## src/rtl/qeciphy_pkg.sv

```systemverilog
// Shared QECIPHY definitions: frame type encodings, the ALIGN payload and
// the TX scheduler state encoding. Used by the TX scheduler, the channel
// encoder and the RX decoder so all three agree on the wire format.
package qeciphy_pkg;

    // Two-bit frame type carried alongside every 64-bit frame payload.
    typedef enum logic [1:0] {
        FT_IDLE   = 2'b00,
        FT_DATA   = 2'b01,
        FT_STATUS = 2'b10,
        FT_ALIGN  = 2'b11
    } frame_type_e;

    // Fixed ALIGN pattern; rich in transitions so the far end can lock on it.
    localparam logic [63:0] ALIGN_WORD = 64'hBC5A_3CC3_A55A_BC3C;

    // Link bring-up / power-down sequencing states of the TX scheduler.
    typedef enum logic [1:0] {
        ST_INIT    = 2'd0,
        ST_ACTIVE  = 2'd1,
        ST_PD_WAIT = 2'd2,
        ST_PD_IDLE = 2'd3
    } tx_state_e;

    // STATUS payload: {pd_ack, pd_req, rx_rdy} in the low bits, rest zero.
    function automatic logic [63:0] status_payload(input logic [2:0] triple);
        return {61'h0, triple};
    endfunction

endpackage

```

## src/rtl/qeciphy_period_counter.sv

```systemverilog
// Saturating period counter. Counts increment strobes up to PERIOD-1 and
// holds there, flagging `due_o`, until cleared. Clear wins over increment.
module qeciphy_period_counter #(
    parameter int PERIOD = 64
) (
    input  logic clk_i,
    input  logic rst_i,
    input  logic clear_i,
    input  logic inc_i,
    output logic due_o
);

    localparam int              W       = $clog2(PERIOD);
    localparam logic [W-1:0]    DUE_VAL = W'(PERIOD - 1);

    logic [W-1:0] count_q;
    logic [W-1:0] count_d;

    assign due_o = (count_q == DUE_VAL);

    // Next count: clear, else step unless already saturated at the due value.
    always_comb begin
        count_d = count_q;
        if (clear_i) begin
            count_d = '0;
        end else if (inc_i && !due_o) begin
            count_d = count_q + 1'b1;
        end
    end

    // Count register with synchronous reset.
    always_ff @(posedge clk_i) begin
        if (rst_i) begin
            count_q <= '0;
        end else begin
            count_q <= count_d;
        end
    end

endmodule

```

## src/rtl/qeciphy_tx_scheduler.sv

```systemverilog
// QECIPHY TX frame scheduler. Chooses, for each output slot, one of STATUS,
// ALIGN, DATA (from the TX FIFO) or IDLE, and sequences link bring-up and
// power-down. One register stage between the FIFO and the encoder.
//
// Handshakes:
//   FIFO side    - a word moves when i_valid && o_ready at a rising edge;
//                  o_ready never depends on o_ready-side state beyond this
//                  cycle and is only high when the word is actually loaded.
//   Encoder side - a frame moves when o_frame_valid && i_frame_ready at a
//                  rising edge; the output register only reloads when it is
//                  empty or its current frame is being accepted, so a frame
//                  is held stable while i_frame_ready is low.
module qeciphy_tx_scheduler
    import qeciphy_pkg::*;
#(
    parameter int ALIGN_PERIOD  = 1024,
    parameter int STATUS_REPEAT = 64
) (
    input  logic        tx_clk,
    input  logic        tx_rst,
    input  logic        i_rx_rdy,
    input  logic        i_remote_rx_rdy,
    input  logic        i_pd_req,
    input  logic        i_pd_ack,
    input  logic [63:0] i_data,
    input  logic        i_valid,
    output logic        o_ready,
    output logic        o_allow_user_tx,
    output logic [63:0] o_frame_data,
    output logic [1:0]  o_frame_type,
    output logic        o_frame_valid,
    input  logic        i_frame_ready,
    output logic [1:0]  o_dbg_state
);

    tx_state_e   state_q;
    tx_state_e   state_d;
    frame_type_e sel;
    frame_type_e type_q;
    logic [63:0] data_q;
    logic [63:0] payload;
    logic        valid_q;
    logic        allow_q;
    logic [2:0]  last_q;
    logic [2:0]  status_now;
    logic        pending_q;
    logic        pending_d;
    logic        load;
    logic        link_up;
    logic        status_diff;
    logic        status_pend;
    logic        align_due;
    logic        status_due;
    logic        pd_rise;
    logic        enter_active;
    logic        align_clr;
    logic        status_clr;
    logic        cnt_inc;

    assign load        = !valid_q || i_frame_ready;
    assign link_up     = i_rx_rdy && i_remote_rx_rdy;
    assign status_now  = {i_pd_ack, i_pd_req, i_rx_rdy};
    assign status_diff = (status_now != last_q);
    assign status_pend = pending_q || status_diff || status_due;
    // Compared against what the far end was last told, not the previous cycle.
    assign pd_rise     = i_pd_req && !last_q[1];

    // Slot selection and next state; state only advances on load cycles,
    // except a link drop in ACTIVE which is taken immediately.
    always_comb begin
        state_d = state_q;
        sel     = FT_IDLE;
        unique case (state_q)
            ST_INIT: begin
                sel = FT_ALIGN;
                if (load && link_up) begin
                    state_d = ST_ACTIVE;
                end
            end
            ST_ACTIVE: begin
                if (!link_up) begin
                    sel     = FT_ALIGN;
                    state_d = ST_INIT;
                end else begin
                    if (status_pend) begin
                        sel = FT_STATUS;
                    end else if (align_due) begin
                        sel = FT_ALIGN;
                    end else if (i_valid) begin
                        sel = FT_DATA;
                    end else begin
                        sel = FT_IDLE;
                    end
                    if (load && pd_rise) begin
                        state_d = ST_PD_WAIT;
                    end
                end
            end
            ST_PD_WAIT: begin
                sel = FT_STATUS;
                if (load && i_pd_ack) begin
                    state_d = ST_PD_IDLE;
                end
            end
            ST_PD_IDLE: begin
                sel = FT_IDLE;
                if (load && !i_pd_req) begin
                    state_d = ST_INIT;
                end
            end
            default: begin
                sel     = FT_ALIGN;
                state_d = ST_INIT;
            end
        endcase
    end

    // Payload for the selected frame type.
    always_comb begin
        payload = 64'h0;
        unique case (sel)
            FT_ALIGN:  payload = ALIGN_WORD;
            FT_STATUS: payload = status_payload(status_now);
            FT_DATA:   payload = i_data;
            default:   payload = 64'h0;
        endcase
    end

    // Pending STATUS: latched on change or repeat timeout, dropped when sent.
    always_comb begin
        pending_d = pending_q;
        if (load) begin
            if (sel == FT_STATUS) begin
                pending_d = 1'b0;
            end else begin
                pending_d = pending_q || status_diff || status_due;
            end
        end
    end

    assign enter_active = (state_q == ST_INIT) && (state_d == ST_ACTIVE);
    assign align_clr    = enter_active || (load && (sel == FT_ALIGN));
    assign status_clr   = enter_active || (load && (sel == FT_STATUS));
    assign cnt_inc      = load && (state_q == ST_ACTIVE);

    qeciphy_period_counter #(
        .PERIOD (ALIGN_PERIOD)
    ) u_align_cnt (
        .clk_i   (tx_clk),
        .rst_i   (tx_rst),
        .clear_i (align_clr),
        .inc_i   (cnt_inc),
        .due_o   (align_due)
    );

    qeciphy_period_counter #(
        .PERIOD (STATUS_REPEAT)
    ) u_status_cnt (
        .clk_i   (tx_clk),
        .rst_i   (tx_rst),
        .clear_i (status_clr),
        .inc_i   (cnt_inc),
        .due_o   (status_due)
    );

    // State, output frame register and last-sent status triple.
    always_ff @(posedge tx_clk) begin
        if (tx_rst) begin
            state_q   <= ST_INIT;
            allow_q   <= 1'b0;
            valid_q   <= 1'b0;
            type_q    <= FT_IDLE;
            data_q    <= 64'h0;
            last_q    <= 3'b000;
            pending_q <= 1'b0;
        end else begin
            state_q   <= state_d;
            allow_q   <= (state_d == ST_ACTIVE);
            pending_q <= pending_d;
            if (load) begin
                valid_q <= 1'b1;
                type_q  <= sel;
                data_q  <= payload;
                if (sel == FT_STATUS) begin
                    last_q <= status_now;
                end
            end
        end
    end

    assign o_ready         = !tx_rst && load && (sel == FT_DATA);
    assign o_allow_user_tx = allow_q;
    assign o_frame_data    = data_q;
    assign o_frame_type    = type_q;
    assign o_frame_valid   = valid_q;
    assign o_dbg_state     = state_q;

endmodule

```

## config.mk

```make
export PLATFORM = asap7
export DESIGN_NAME = qeciphy_tx_scheduler
export DESIGN_NICKNAME = d
export VERILOG_FILES = /design/src/rtl/qeciphy_pkg.sv /design/src/rtl/qeciphy_period_counter.sv /design/src/rtl/qeciphy_tx_scheduler.sv
export SDC_FILE = /design/constraint.sdc
export NUM_CORES = 1
export LEC_CHECK = 0
export BUFFER_PORTS_ARGS = -buffer_cell BUFx2_ASAP7_75t_R
export CAP_MARGIN = 5
export CORE_MARGIN = 1
export CORE_UTILIZATION = 52
export CORNER = BC
export DETAILED_ROUTE_END_ITERATION = 12
export PLACE_DENSITY = 0.86
export REMOVE_ABC_BUFFERS = 1
export SLEW_MARGIN = 30
export SYNTH_ARGS = -nofsm -noshare
export SYNTH_HDL_FRONTEND = slang
export SYNTH_SLANG_ARGS = --single-unit
```

## constraint.sdc

```tcl
# times in ps, capacitances in fF
create_clock -name tx_clk -period 312 [get_ports tx_clk]
set_input_delay 46.8 -clock tx_clk [delete_from_list [all_inputs] [get_ports tx_clk]]
set_output_delay 46.8 -clock tx_clk [all_outputs]
set_load 10 [all_outputs]
```

# Word level (Yosys, flattened, before mapping)
# Index checks and enable logic that the tools add are counted.
word_totals:
  elab_cells: 63
  inputBits: 72
  ff_bits: 90
  out_inout_bits: 71
op_classes:
  reduce_logical: 29
  eq_ne: 10
  mux: 13
  addsub: 2
ops:
  columns: ["cell", "count"]
  rows:
  - ["64-bit one-hot mux with 3 select lines", 1]
  - ["2-bit 2-to-1 mux", 8]
  - ["2-bit one-hot mux with 4 select lines", 2]
  - ["1-bit logical AND", 14]
  - ["10-bit by 1-bit adder with 10-bit output (second input constant)", 1]
  - ["10-bit equality test (second input constant)", 1]
  - ["2-bit equality test (second input constant)", 4]
  - ["6-bit by 1-bit adder with 6-bit output (second input constant)", 1]
  - ["2-bit by 1-bit equality test with 1-bit output (second input constant)", 3]
  - ["6-bit equality test (second input constant)", 1]
  - ["1-bit logical NOT", 6]
  - ["1-bit logical OR", 5]
  - ["2-bit OR reduction", 2]
  - ["3-bit != test", 1]
  - ["2-bit logical NOT", 1]
  - ["1-bit 2-to-1 mux", 2]
  - ["2-bit AND reduction", 1]

# Longest topological paths before layout
# Gate-level depths: netlist of run 1.
logic_depth:
  ltp_word: 10
  ltp_mapped: 8

# Cells and area by module
# From an unflattened synthesis of run 1, not the netlist that was laid out.
hier_totals:
  hier_cells: 419
  hier_area_um2: 55.987
by_module_without_submodules:
  columns: ["module", "n_inst", "area_each_um2", "cells_each"]
  rows:
  - ["qeciphy_tx_scheduler", 1, 44.659, 332]
  - ["qeciphy_period_counter (u_align_cnt)", 1, 6.969, 53]
  - ["qeciphy_period_counter (u_status_cnt)", 1, 4.359, 34]

# Worst setup path after synthesis of run 1
# No wires, ideal clock.
synth_path:
  kind: "reg2reg"
  start: "register state_q[1], in the netlist o_dbg_state[1]"
  end: "register u_align_cnt.count_q[7]"
  t_required_ps: 296.7
  synth_period_minus_slack_ps: 241.8
  stages_incl_launch_ff: 8
  path_slack_ps: 70.2
  arrival_time_ps: 226.6
  setup_ps: 15.3
  cell_sequence: "DFFHQNx1 INVx5 OR3x1 BUFx6f OR5x1 OR5x1 NAND2x1 AND3x2"
synth_via:
  elab_chain_len: 7
  word_cells_on_any_way: 19
  classes_between: "eq/ne (5); mux (7); reduce/logical (7)"
synth_rtl:
  columns: ["element", "line_no", "rtl"]
  rows:
  - ["start: declaration", "qeciphy_tx_scheduler.sv:36", "tx_state_e state_q;"]
  - ["start signal: assignment", "qeciphy_tx_scheduler.sv:177", "state_q <= state_d;"]
  - ["2-bit 2-to-1 mux", "qeciphy_tx_scheduler.sv:94", "if (load && pd_rise) begin"]
  - ["2-bit 2-to-1 mux", "qeciphy_tx_scheduler.sv:81", "if (!link_up) begin"]
  - ["2-bit one-hot mux with 4 select lines", "qeciphy_tx_scheduler.sv:73", "unique case (state_q)"]
  - ["2-bit by 1-bit equality test with 1-bit output", "qeciphy_tx_scheduler.sv:141", "assign enter_active = (state_q == ST_INIT) && (state_d == ST_ACTIVE);"]
  - ["1-bit logical AND", "qeciphy_tx_scheduler.sv:141", null]
  - ["1-bit logical OR", "qeciphy_tx_scheduler.sv:142", "assign align_clr = enter_active || (load && (sel == FT_ALIGN));"]
  - ["2-bit OR reduction (no line)", null, null]
  - ["end signal: assignment", "qeciphy_period_counter.sv:36", "count_q <= count_d;"]
  - ["end: declaration", "qeciphy_period_counter.sv:16", "logic [W-1:0] count_q;"]
# Several ways; a longest one is shown, not always the timed one.
# A chain may end at the register's enable or synchronous reset.

# Worst setup path in the final report of run 1
layout_path:
  start: "register u_align_cnt.count_q[3]"
  end: "output o_ready"
layout_via:
  elab_chain_len: 7
layout_rtl:
  columns: ["element", "line_no", "rtl"]
  rows:
  - ["10-bit equality test", "qeciphy_period_counter.sv:19", "assign due_o = (count_q == DUE_VAL);"]
  - ["2-bit 2-to-1 mux", "qeciphy_tx_scheduler.sv:87", "end else if (align_due) begin"]
  - ["2-bit 2-to-1 mux", "qeciphy_tx_scheduler.sv:85", "if (status_pend) begin"]
  - ["2-bit 2-to-1 mux", "qeciphy_tx_scheduler.sv:81", null]
  - ["2-bit one-hot mux with 4 select lines", "qeciphy_tx_scheduler.sv:73", null]
  - ["2-bit by 1-bit equality test with 1-bit output", "qeciphy_tx_scheduler.sv:191", "assign o_ready = !tx_rst && load && (sel == FT_DATA);"]
  - ["1-bit logical AND", "qeciphy_tx_scheduler.sv:191", null]
  - ["end: declaration", "qeciphy_tx_scheduler.sv:27", "output logic o_ready,"]
# No other way between the ends.

==> out/qor.yml, run 1 <==
logic_synthesis:
  synth.area.top_cells: "DFFHQNx1, OAI22x1, AO32x1"
  yosys_warnings: 1
  netlist_area_sq_um: 54.44
  seq_area_frac_synth_pct: 48.21
  ys_types: 30
  synth_common_cells: "DFFHQNx1, INVx1, NOR2x1"
  yosys.area.top_type: "DFFHQNx1"
  synth_cells: 398
  yosysTopAreaCellShare_pct: 48.21
  synth_top_flop_cell: "DFFHQNx1"
  ys_ff_latch: 90
  synth.most_common_cell: "DFFHQNx1"
  async_reset_ff_share_pct: 0
  avgSynthCellArea_sq_um: 0.1368
clocking:
  cts_made_buffers: 9
  cts_root_buf: "BUFx2"
  cts_max_level: 3
  cts_hold_buf: 0
  cts_setup_buffers: 0
  clk_latency_ps: 49
  cts_num_sinks: 90
  cts.repair.resized: 0
  clkTransAtPathRegs_ps: 31
  cts_tree: "built"
  clockBufferDepth: 2
global_route:
  grt_max_degree: 39
  grt_first_pass_wirelength_um: 1824
  first_global_vias: 4011
  grt_overflow: 0
  grt_use_total_pct: 9.278
floorplan:
  die_h_um: 12.23
  coreArea_sq_um: 102.0
  die_area_sq_um: 149.6
  start_util_pct: 53.40
  placementRows: 37
  die_x_um: 12.23
  io_pins: 143
setup_path:
  slowest_delay_ps: 55
  start_kind: "flop"
  critPathMaxFanout: 6
  crit_chain: "OR4x1, NOR3x1, OR2x2, OA22x2, NOR2x2, BUFx2"
  endpoint_kind: "output port"
  crit_required_ps: 265
  arrival_ps: 242
  worstRegToRegCells: 7
  crit_slowest_cell: "DFFHQNx1"
  path_class: "flop to output port"
placement:
  place_area_sq_um: 65.41
  gp_congestion: 0.5332
  pre_cts_ws_ps: 61.21
  hpwl_um: 856.9
  place_inst: 595
  portBuffers: 142
pwr:
  ir_drop_v: 0.004562
  powerDensity_mw_per_mm2: 12720
  p_leak_nw: 38.03
final_layout:
  area_delta_synth_final_pct: 22.63
  finalCoreUtilization_pct: 65.48
  fillCellCount: 507
  fin_nets: 604
  final_cells: 610
  diodes: 0
  post-route-cell-area_sq_um: 66.76
  drive_gt1_share_pct: 38.99
timing:
  rsz0062_at_grt: "false"
  finalSetupViolCount: 0
  period_minus_slack_ps: 289.1
  fmax_mhz: 3459
  fin_ws_ps: 22.92
  worstMarginPinSlew_ps: 111.3
  finalCritPeriodShare_pct: 92.65
  slew_violations: 0
  hold_viol: 0
  clock-skew-final_ps: 4.411
  maxSlewHeadroom_pct: 65.20
  fin_tns_setup_ps: 0
routing:
  vias: 4093
  wl_um: 1126
  first_pass_iters: 4
  avgRoutedWirePerCell_um: 1.846
  final_antenna_net_count: 0
  drc: 0
  wl_m3_um: 504
  first_iter_violations: 188
  route.m4.wl_um: 156
  drt-m2-wl_um: 389
  avgViaCountPerCell: 6.710
run_status:
  status: "complete, no violations"
worst_hold_path:
  min_path_type: "primary input to flop"
  whs_path_depth: 2
job:
  cap_violations: 0
==> metal layers <==
metal	GRT usage, %	share of wire, %	vias to the layer above
M1	-	-	1607
M2	20.54	35	2072
M3	16.82	45	325
M4	4.491	14	89
M5	4.008	6.7	0
M6	0	0	0
M7	0	0	-
==> critical path, delay by kind of cell (launching register included) <==
kind	cells	cell delay [ps]
buffers and inverters	1	26
flip-flops	1	55
AND/OR/NAND/NOR	4	88
AO/OA/AOI/OAI	1	21
==> flip-flops by register name (all words and copies together) (netlist names) <==
signal and count:
o_dbg_state 2, u_align_cnt.count_q 10, pending_q 1, o_allow_user_tx 1, o_frame_type 2, last_q 3
o_frame_data 64, u_status_cnt.count_q 6, o_frame_valid 1
==> power breakdown <==
part / leakage (nW) / switching (mW) / total [mW] / internal, mW
sequential: 14.5 / 0.0140 / 0.463 / 0.449
combinational: 22.6 / 0.102 / 0.157 / 0.0543
clock: 0.962 / 0.149 / 0.229 / 0.0798
total: 38.0 / 0.266 / 0.849 / 0.583
==> layout by cell type, fill, tap and decap left out, types with 6 or more instances in the layout <==
master	n
OA21x2	10
OA211x2	7
DFFHQNx1	90
OR2x2	9
INVx1	73
BUFx2	152
OAI21x1	6
OAI22x1	35
NOR2x1	37
AO21x1	7
AND3x1	10
OR3x1	10
NAND2x1	17
XOR2x2	6
AND2x2	9
AO32x1	28
==> kinds of logic (layout without fill, tap and decap cells) <==
kind of cell              Yosys count  count (layout)  share of synthesized area [%]
DFF                                90              90                          48.21
and+or+nand+nor                   107             107                          18.21
AOI/OAI and AO/OA                  96              96                          21.85
xor gates and xnor gates            6               6                          1.768
buffers and inverters              99             237                          9.963
==> stage by stage <==
stage          power (mW)  hold WS [ps]
2_1_floorplan      0.5877         34.24
3_3_place_gp       0.6349         35.09
3_5_place_dp       0.6363         35.19
4_1_cts            0.8501         5.499
5_1_grt            0.8683         2.352
6_report           0.8490         6.076
==> layout make-up <==
class,instances,area [sq um],area share (%)
timing repair buffer,148,10.94,16.38
multi-input combinational,209,22.77,34.11
inverter,74,3.295,4.936
clock buffer,12,1.079,1.616
clock inverter,3,0.2770,0.4149
sequential,90,26.24,39.31
tap,74,2.158,3.232
==> final timing paths <==
path | endpoint | slack, ps | start
worst min-delay path | o_frame_data[50]$_SDFFE_PP0P_ | 6 | i_data[50]
worst min register to register | o_frame_type[0]$_SDFFE_PP0P_ | 37 | o_frame_type[0]$_SDFFE_PP0P_
worst max-delay path | o_ready | 23 | u_align_cnt.count_q[3]$_SDFFE_PP0P_
worst max register to register | o_frame_data[58]$_SDFFE_PP0P_ | 51 | u_align_cnt.count_q[3]$_SDFFE_PP0P_
Power figures use the tool's default switching activity.
==> run 2: changes to the inputs <==
--- a/config.mk
+++ b/config.mk
@@ -12,4 +12,5 @@
 export CORNER = BC
 export DETAILED_ROUTE_END_ITERATION = 12
+export MAX_ROUTING_LAYER = M5
 export PLACE_DENSITY = 0.86
 export REMOVE_ABC_BUFFERS = 1
--- a/constraint.sdc
+++ b/constraint.sdc
@@ -3,3 +3,3 @@
 set_input_delay 46.8 -clock tx_clk [delete_from_list [all_inputs] [get_ports tx_clk]]
 set_output_delay 46.8 -clock tx_clk [all_outputs]
-set_load 10 [all_outputs]
+set_load 0.5 [all_outputs]
==> out/qor.yml, run 2 (synthesized netlist as in run 1, its figures left out) <==
final_layout:
  diodes: 0  # unchanged
  multi_input_area_sq_um: 22.77  # unchanged
  final_cell_mix: "BUFx2, DFFHQNx1, INVx1"  # unchanged
  layout_commonest_cell: "BUFx2"  # unchanged
  fillCellCount: 489  # was 507
  finalCoreUtilization_pct: 66.32  # was 65.48%
  largest_reg_flops: 64  # unchanged
  drive_gt1_share_pct: 39.11  # was 38.99%
  post-route-cell-area_sq_um: 67.62  # was 66.76 sq um
  seq_area_sq_um: 26.24  # unchanged
  final_cells: 611  # was 610
  fin_nets: 604  # unchanged
  area_delta_synth_final_pct: 24.21  # was 22.63%
worst_hold_path:
  hp-start: "i_data[6]"  # was i_data[50]
  min_path_type: "primary input to flop"  # unchanged
setup_path:
  r2r-start: "u_align_cnt.count_q[3]$_SDFFE_PP0P_"  # unchanged
  endpoint_kind: "output port"  # unchanged
  r2r_setup_slack_ps: 52  # was 51 ps
  arrival_ps: 246  # was 242 ps
  start_kind: "flop"  # unchanged
  crit_required_ps: 265  # about the same
  critPathMaxFanout: 12  # was 6
  startpoint: "u_status_cnt.count_q[2]$_SDFFE_PP0P_"  # was u_align_cnt.count_q[3]$_SDFFE_PP0P_
  path_class: "flop to output port"  # unchanged
global_route:
  grt_max_degree: 39  # unchanged
  first_global_vias: 3822  # was 4011
  grt_use_total_pct: 11.79  # was 9.278%
  grt_overflow: 0  # unchanged
  grt_first_pass_wirelength_um: 1770  # was 1824 um
clocking:
  cts_made_buffers: 9  # unchanged
  clk_latency_ps: 49  # about the same
  cts_setup_buffers: 0  # unchanged
  clockBufferDepth: 2  # unchanged
  cts_tree: "built"  # unchanged
  cts_root_buf: "BUFx2"  # unchanged
  cts.repair.resized: 0  # unchanged
  cts_hold_buf: 0  # unchanged
  clkTransAtPathRegs_ps: 34  # was 31 ps
  cts_max_level: 3  # unchanged
  cts_num_sinks: 90  # unchanged
placement:
  hpwl_um: 852.5  # was 856.9 um
  place_inst: 595  # unchanged
  place_area_sq_um: 65.41  # unchanged
  portBuffers: 142  # unchanged
  gp_congestion: 0.5658  # was 0.5332
routing:
  wl_um: 1113  # was 1126 um
  first_iter_violations: 106  # was 188
  avgRoutedWirePerCell_um: 1.822  # was 1.846 um
  final_antenna_net_count: 0  # unchanged
  avgViaCountPerCell: 6.637  # was 6.710
  drc: 0  # unchanged
  vias: 4055  # was 4093
  first_pass_iters: 4  # unchanged
floorplan:
  die_h_um: 12.23  # unchanged
  placementRows: 37  # unchanged
  io_pins: 143  # unchanged
  coreArea_sq_um: 102.0  # unchanged
  die_area_sq_um: 149.6  # unchanged
  start_util_pct: 53.40  # unchanged
  die_x_um: 12.23  # unchanged
run_status:
  status: "complete, no violations"  # unchanged
pwr:
  powerDensity_mw_per_mm2: 13050  # was 12720 mW/mm^2
  ir_drop_v: 0.005389  # was 0.004562 V
  p_leak_nw: 38.91  # was 38.03 nW
timing:
  finalCritPeriodShare_pct: 93.73  # was 92.65%
  maxSlewHeadroom_pct: 61.74  # was 65.20%
  rsz0062_at_grt: "false"  # unchanged
  worstMarginPinSlew_ps: 122.4  # was 111.3 ps
  fmax_mhz: 3420  # was 3459 MHz
  clock-skew-final_ps: 4.777  # was 4.411 ps
  fin_tns_setup_ps: 0  # unchanged
  slew_violations: 0  # unchanged
  holdWs_ps: 5.932  # was 6.076 ps
  finalSetupViolCount: 0  # unchanged
  period_minus_slack_ps: 292.4  # was 289.1 ps
  hold_viol: 0  # unchanged
job:
  cap_violations: 0  # unchanged
[run 2: changes by cell type in the layout (fill, tap and decap cells not counted), sizes merged]
cell  before  now
BUF      160  162
INV       77   76
[run 2: final cells by class]
cell class	count	area share, %
Clock buffer	14	2.954
Multi-Input combinational cell	209	33.68
Timing Repair Buffer	148	16.17
Tap cell	74	3.191
Inverter	74	4.873
Clock inverter	2	0.3234
Sequential cell	90	38.81
[run 2: per-stage QoR]
| stage | setup slack (ps) | total power, mW |
|---|---|---|
| 2_1_floorplan | 7.185 | 0.5301 |
| 3_3_place_gp | 55.21 | 0.5751 |
| 3_5_place_dp | 51.72 | 0.5768 |
| 4_1_cts | 16.39 | 0.8851 |
| 5_1_grt | 6.825 | 0.9043 |
| 6_report | 19.57 | 0.8821 |
[run 2: worst paths after layout]
| path | to | depth (start not counted) |
|---|---|---|
| max reg2reg | o_frame_data[45]$_SDFFE_PP0P_ | 7 |
| min reg2reg | o_frame_data[19]$_SDFFE_PP0P_ | 1 |
| max | o_ready | 6 |
| min | o_frame_data[6]$_SDFFE_PP0P_ | 2 |
[run 2: report_power, final]
| part | internal, mW | switching [mW] |
|---|---|---|
| clock network | 0.167 | 0.154 |
| logic | 0.0522 | 0.0451 |
| registers | 0.449 | 0.0140 |
[run 2: worst max-delay path, stage by stage (launching register included)]
cell      delay [ps]
DFFHQNx1          49
OR4x1             33
OR2x2             20
AO21x1            27
NAND3x2           37
NOR2x2            14
BUFx2             17
[run 2: layer usage]
| layer | global-route usage (%) | wire (um) |
|---|---|---|
| M6 | - | 0 |
| M2 | 20.67 | 414 |
| M3 | 16.03 | 479 |
| M7 | - | 0 |
| M4 | 3.368 | 130 |
| M5 | 4.782 | 89 |
==> run 3: changes to the inputs <==
BUFFER_PORTS_ARGS = unset   (was -buffer_cell BUFx2_ASAP7_75t_R)
CORE_UTILIZATION = 60   (was 52)
DONT_BUFFER_PORTS = 1   (was unset)
PLACE_DENSITY = 0.82   (was 0.86)
==> out/qor.yml, run 3 (synthesized netlist as in run 1, its figures left out) <==
floorplan:
  placementRows: 34  # was 37
  die_h_um: 11.53  # was 12.23 um
  io_pins: 143  # unchanged
  start_util_pct: 62.76  # was 53.40%
  coreArea_sq_um: 86.75  # was 102.0 sq um
  die_area_sq_um: 132.8  # was 149.6 sq um
  die_x_um: 11.53  # was 12.23 um
global_route:
  grt_first_pass_wirelength_um: 1751  # was 1770 um
  grt_use_total_pct: 13.06  # was 11.79%
  grt_max_degree: 39  # unchanged
  first_global_vias: 3583  # was 3822
  grt_overflow: 0  # unchanged
setup_path:
  endpoint_kind: "output port"  # unchanged
  arrival_ps: 256  # was 246 ps
  path_class: "flop to output port"  # unchanged
  crit_chain: "OR4x1, NOR3x1, OR2x2, OA22x2, NOR2x2"  # was OR4x1, OR2x2, AO21x1, NAND3x2, NOR2x2, BUFx2
  critPathMaxFanout: 16  # was 12
  crit_slowest_cell: "DFFHQNx2"  # was DFFHQNx1
  crit_required_ps: 265  # about the same
  slowest_delay_ps: 56  # was 49 ps
  start_kind: "flop"  # unchanged
pwr:
  powerDensity_mw_per_mm2: 13460  # was 13050 mW/mm^2
  p_leak_nw: 34.71  # was 38.91 nW
  ir_drop_v: 0.005085  # was 0.005389 V
clocking:
  cts_max_level: 3  # unchanged
  clk_latency_ps: 50  # was 49 ps
  cts_num_sinks: 90  # unchanged
  clockBufferDepth: 2  # unchanged
  clkTransAtPathRegs_ps: 38  # was 34 ps
  cts_setup_buffers: 0  # unchanged
  cts_tree: "built"  # unchanged
  cts_root_buf: "BUFx2"  # unchanged
  cts_made_buffers: 9  # unchanged
routing:
  vias: 3819  # was 4055
  avgRoutedWirePerCell_um: 2.128  # was 1.822 um
  first_pass_iters: 4  # unchanged
  wl_um: 1130  # was 1113 um
  final_antenna_net_count: 0  # unchanged
  drc: 0  # unchanged
  avgViaCountPerCell: 7.192  # was 6.637
  first_iter_violations: 148  # was 106
run_status:
  status: "complete, no violations"  # unchanged
timing:
  period_minus_slack_ps: 302.8  # was 292.4 ps
  maxSlewHeadroom_pct: 65.73  # was 61.74%
  worstMarginPinSlew_ps: 109.7  # was 122.4 ps
  hold_viol: 0  # unchanged
  fin_tns_setup_ps: 0  # unchanged
  slew_violations: 0  # unchanged
  finalSetupViolCount: 0  # unchanged
  clock-skew-final_ps: 4.666  # was 4.777 ps
  fmax_mhz: 3303  # was 3420 MHz
  holdWs_ps: 4.165  # was 5.932 ps
  finalCritPeriodShare_pct: 97.04  # was 93.73%
placement:
  portBuffers: 0  # was 142
  hpwl_um: 746.6  # was 852.5 um
  place_inst: 447  # was 595
  gp_congestion: 0.5767  # was 0.5658
final_layout:
  fin_nets: 530  # was 604
  drive_gt1_share_pct: 29.37  # was 39.11%
  largest_reg_flops: 64  # unchanged
  layout_commonest_cell: "DFFHQNx1"  # was BUFx2
  diodes: 0  # unchanged
  final_cell_mix: "DFFHQNx1, BUFx2, INVx1"  # was BUFx2, DFFHQNx1, INVx1
  final_cells: 531  # was 611
  area_delta_synth_final_pct: 14.25  # was 24.21%
job:
  cap_violations: 0  # unchanged
worst_hold_path:
  min_path_type: "primary input to flop"  # unchanged
==> run 3: where the power goes <==
part | switching, mW | total (mW) | internal (mW)
Combinational | 0.0395 | 0.0790 | 0.0395
Sequential | 0.0140 | 0.464 | 0.450
Clock | 0.173 | 0.295 | 0.122
Total | 0.226 | 0.837 | 0.611
==> run 3: stage by stage <==
stage	setup slack [ps]	cell area, sq um	util, %	total power, mW
global placement	63.95	54.88	63.26	0.5365
global route	-0.6518	62.20	71.70	0.8574
detailed placement	60.05	54.88	63.26	0.5375
floorplan	7.185	52.31	-	0.5301
finish	9.228	62.20	71.70	0.8371
CTS	0.06367	61.88	71.33	0.8380
==> run 3: path summary, 6_finish.rpt <==
path | start | end | slack (ps) | cells past startpoint
setup reg to reg | u_align_cnt.count_q[3]$_SDFFE_PP0P_ | o_frame_data[48]$_SDFFE_PP0P_ | 57 | 6
hold reg to reg | o_frame_data[13]$_SDFFE_PP0P_ | o_frame_data[13]$_SDFFE_PP0P_ | 37 | 1
hold / removal | i_data[47] | o_frame_data[47]$_SDFFE_PP0P_ | 4 | 2
setup / recovery | u_align_cnt.count_q[3]$_SDFFE_PP0P_ | o_ready | 9 | 5
==> run 3: critical path, delay by kind of cell, from the launching register on <==
family | cells | cell delay [ps]
simple gates | 4 | 107
flops | 1 | 56
compound gates | 1 | 37
==> run 3: timing repair <==
action	4_1_cts	5_1_grt
setup endpoints to repair	0	1
hold endpoints to repair	64	3
hold buffers	64	3
resized for setup	0	1
==> run 3: area by class of cell <==
class | instances | area (sq um)
clock buffer | 11 | 1.327
clock inverter | 5 | 1.006
fill | 398 | 24.55
inverter | 74 | 3.295
multi-input combinational | 210 | 22.86
sequential | 90 | 26.26
tap | 68 | 1.983
timing repair buffer | 73 | 5.468
==> run 3: per-layer routing <==
metal  wire (um)  GRT usage (%)  share of wire, %
M2           393          22.16                35
M3           495          18.29                44
M6             0              -                 0
M7             0              -                 0
M4           150          4.184                13
M5            90          4.915               8.0
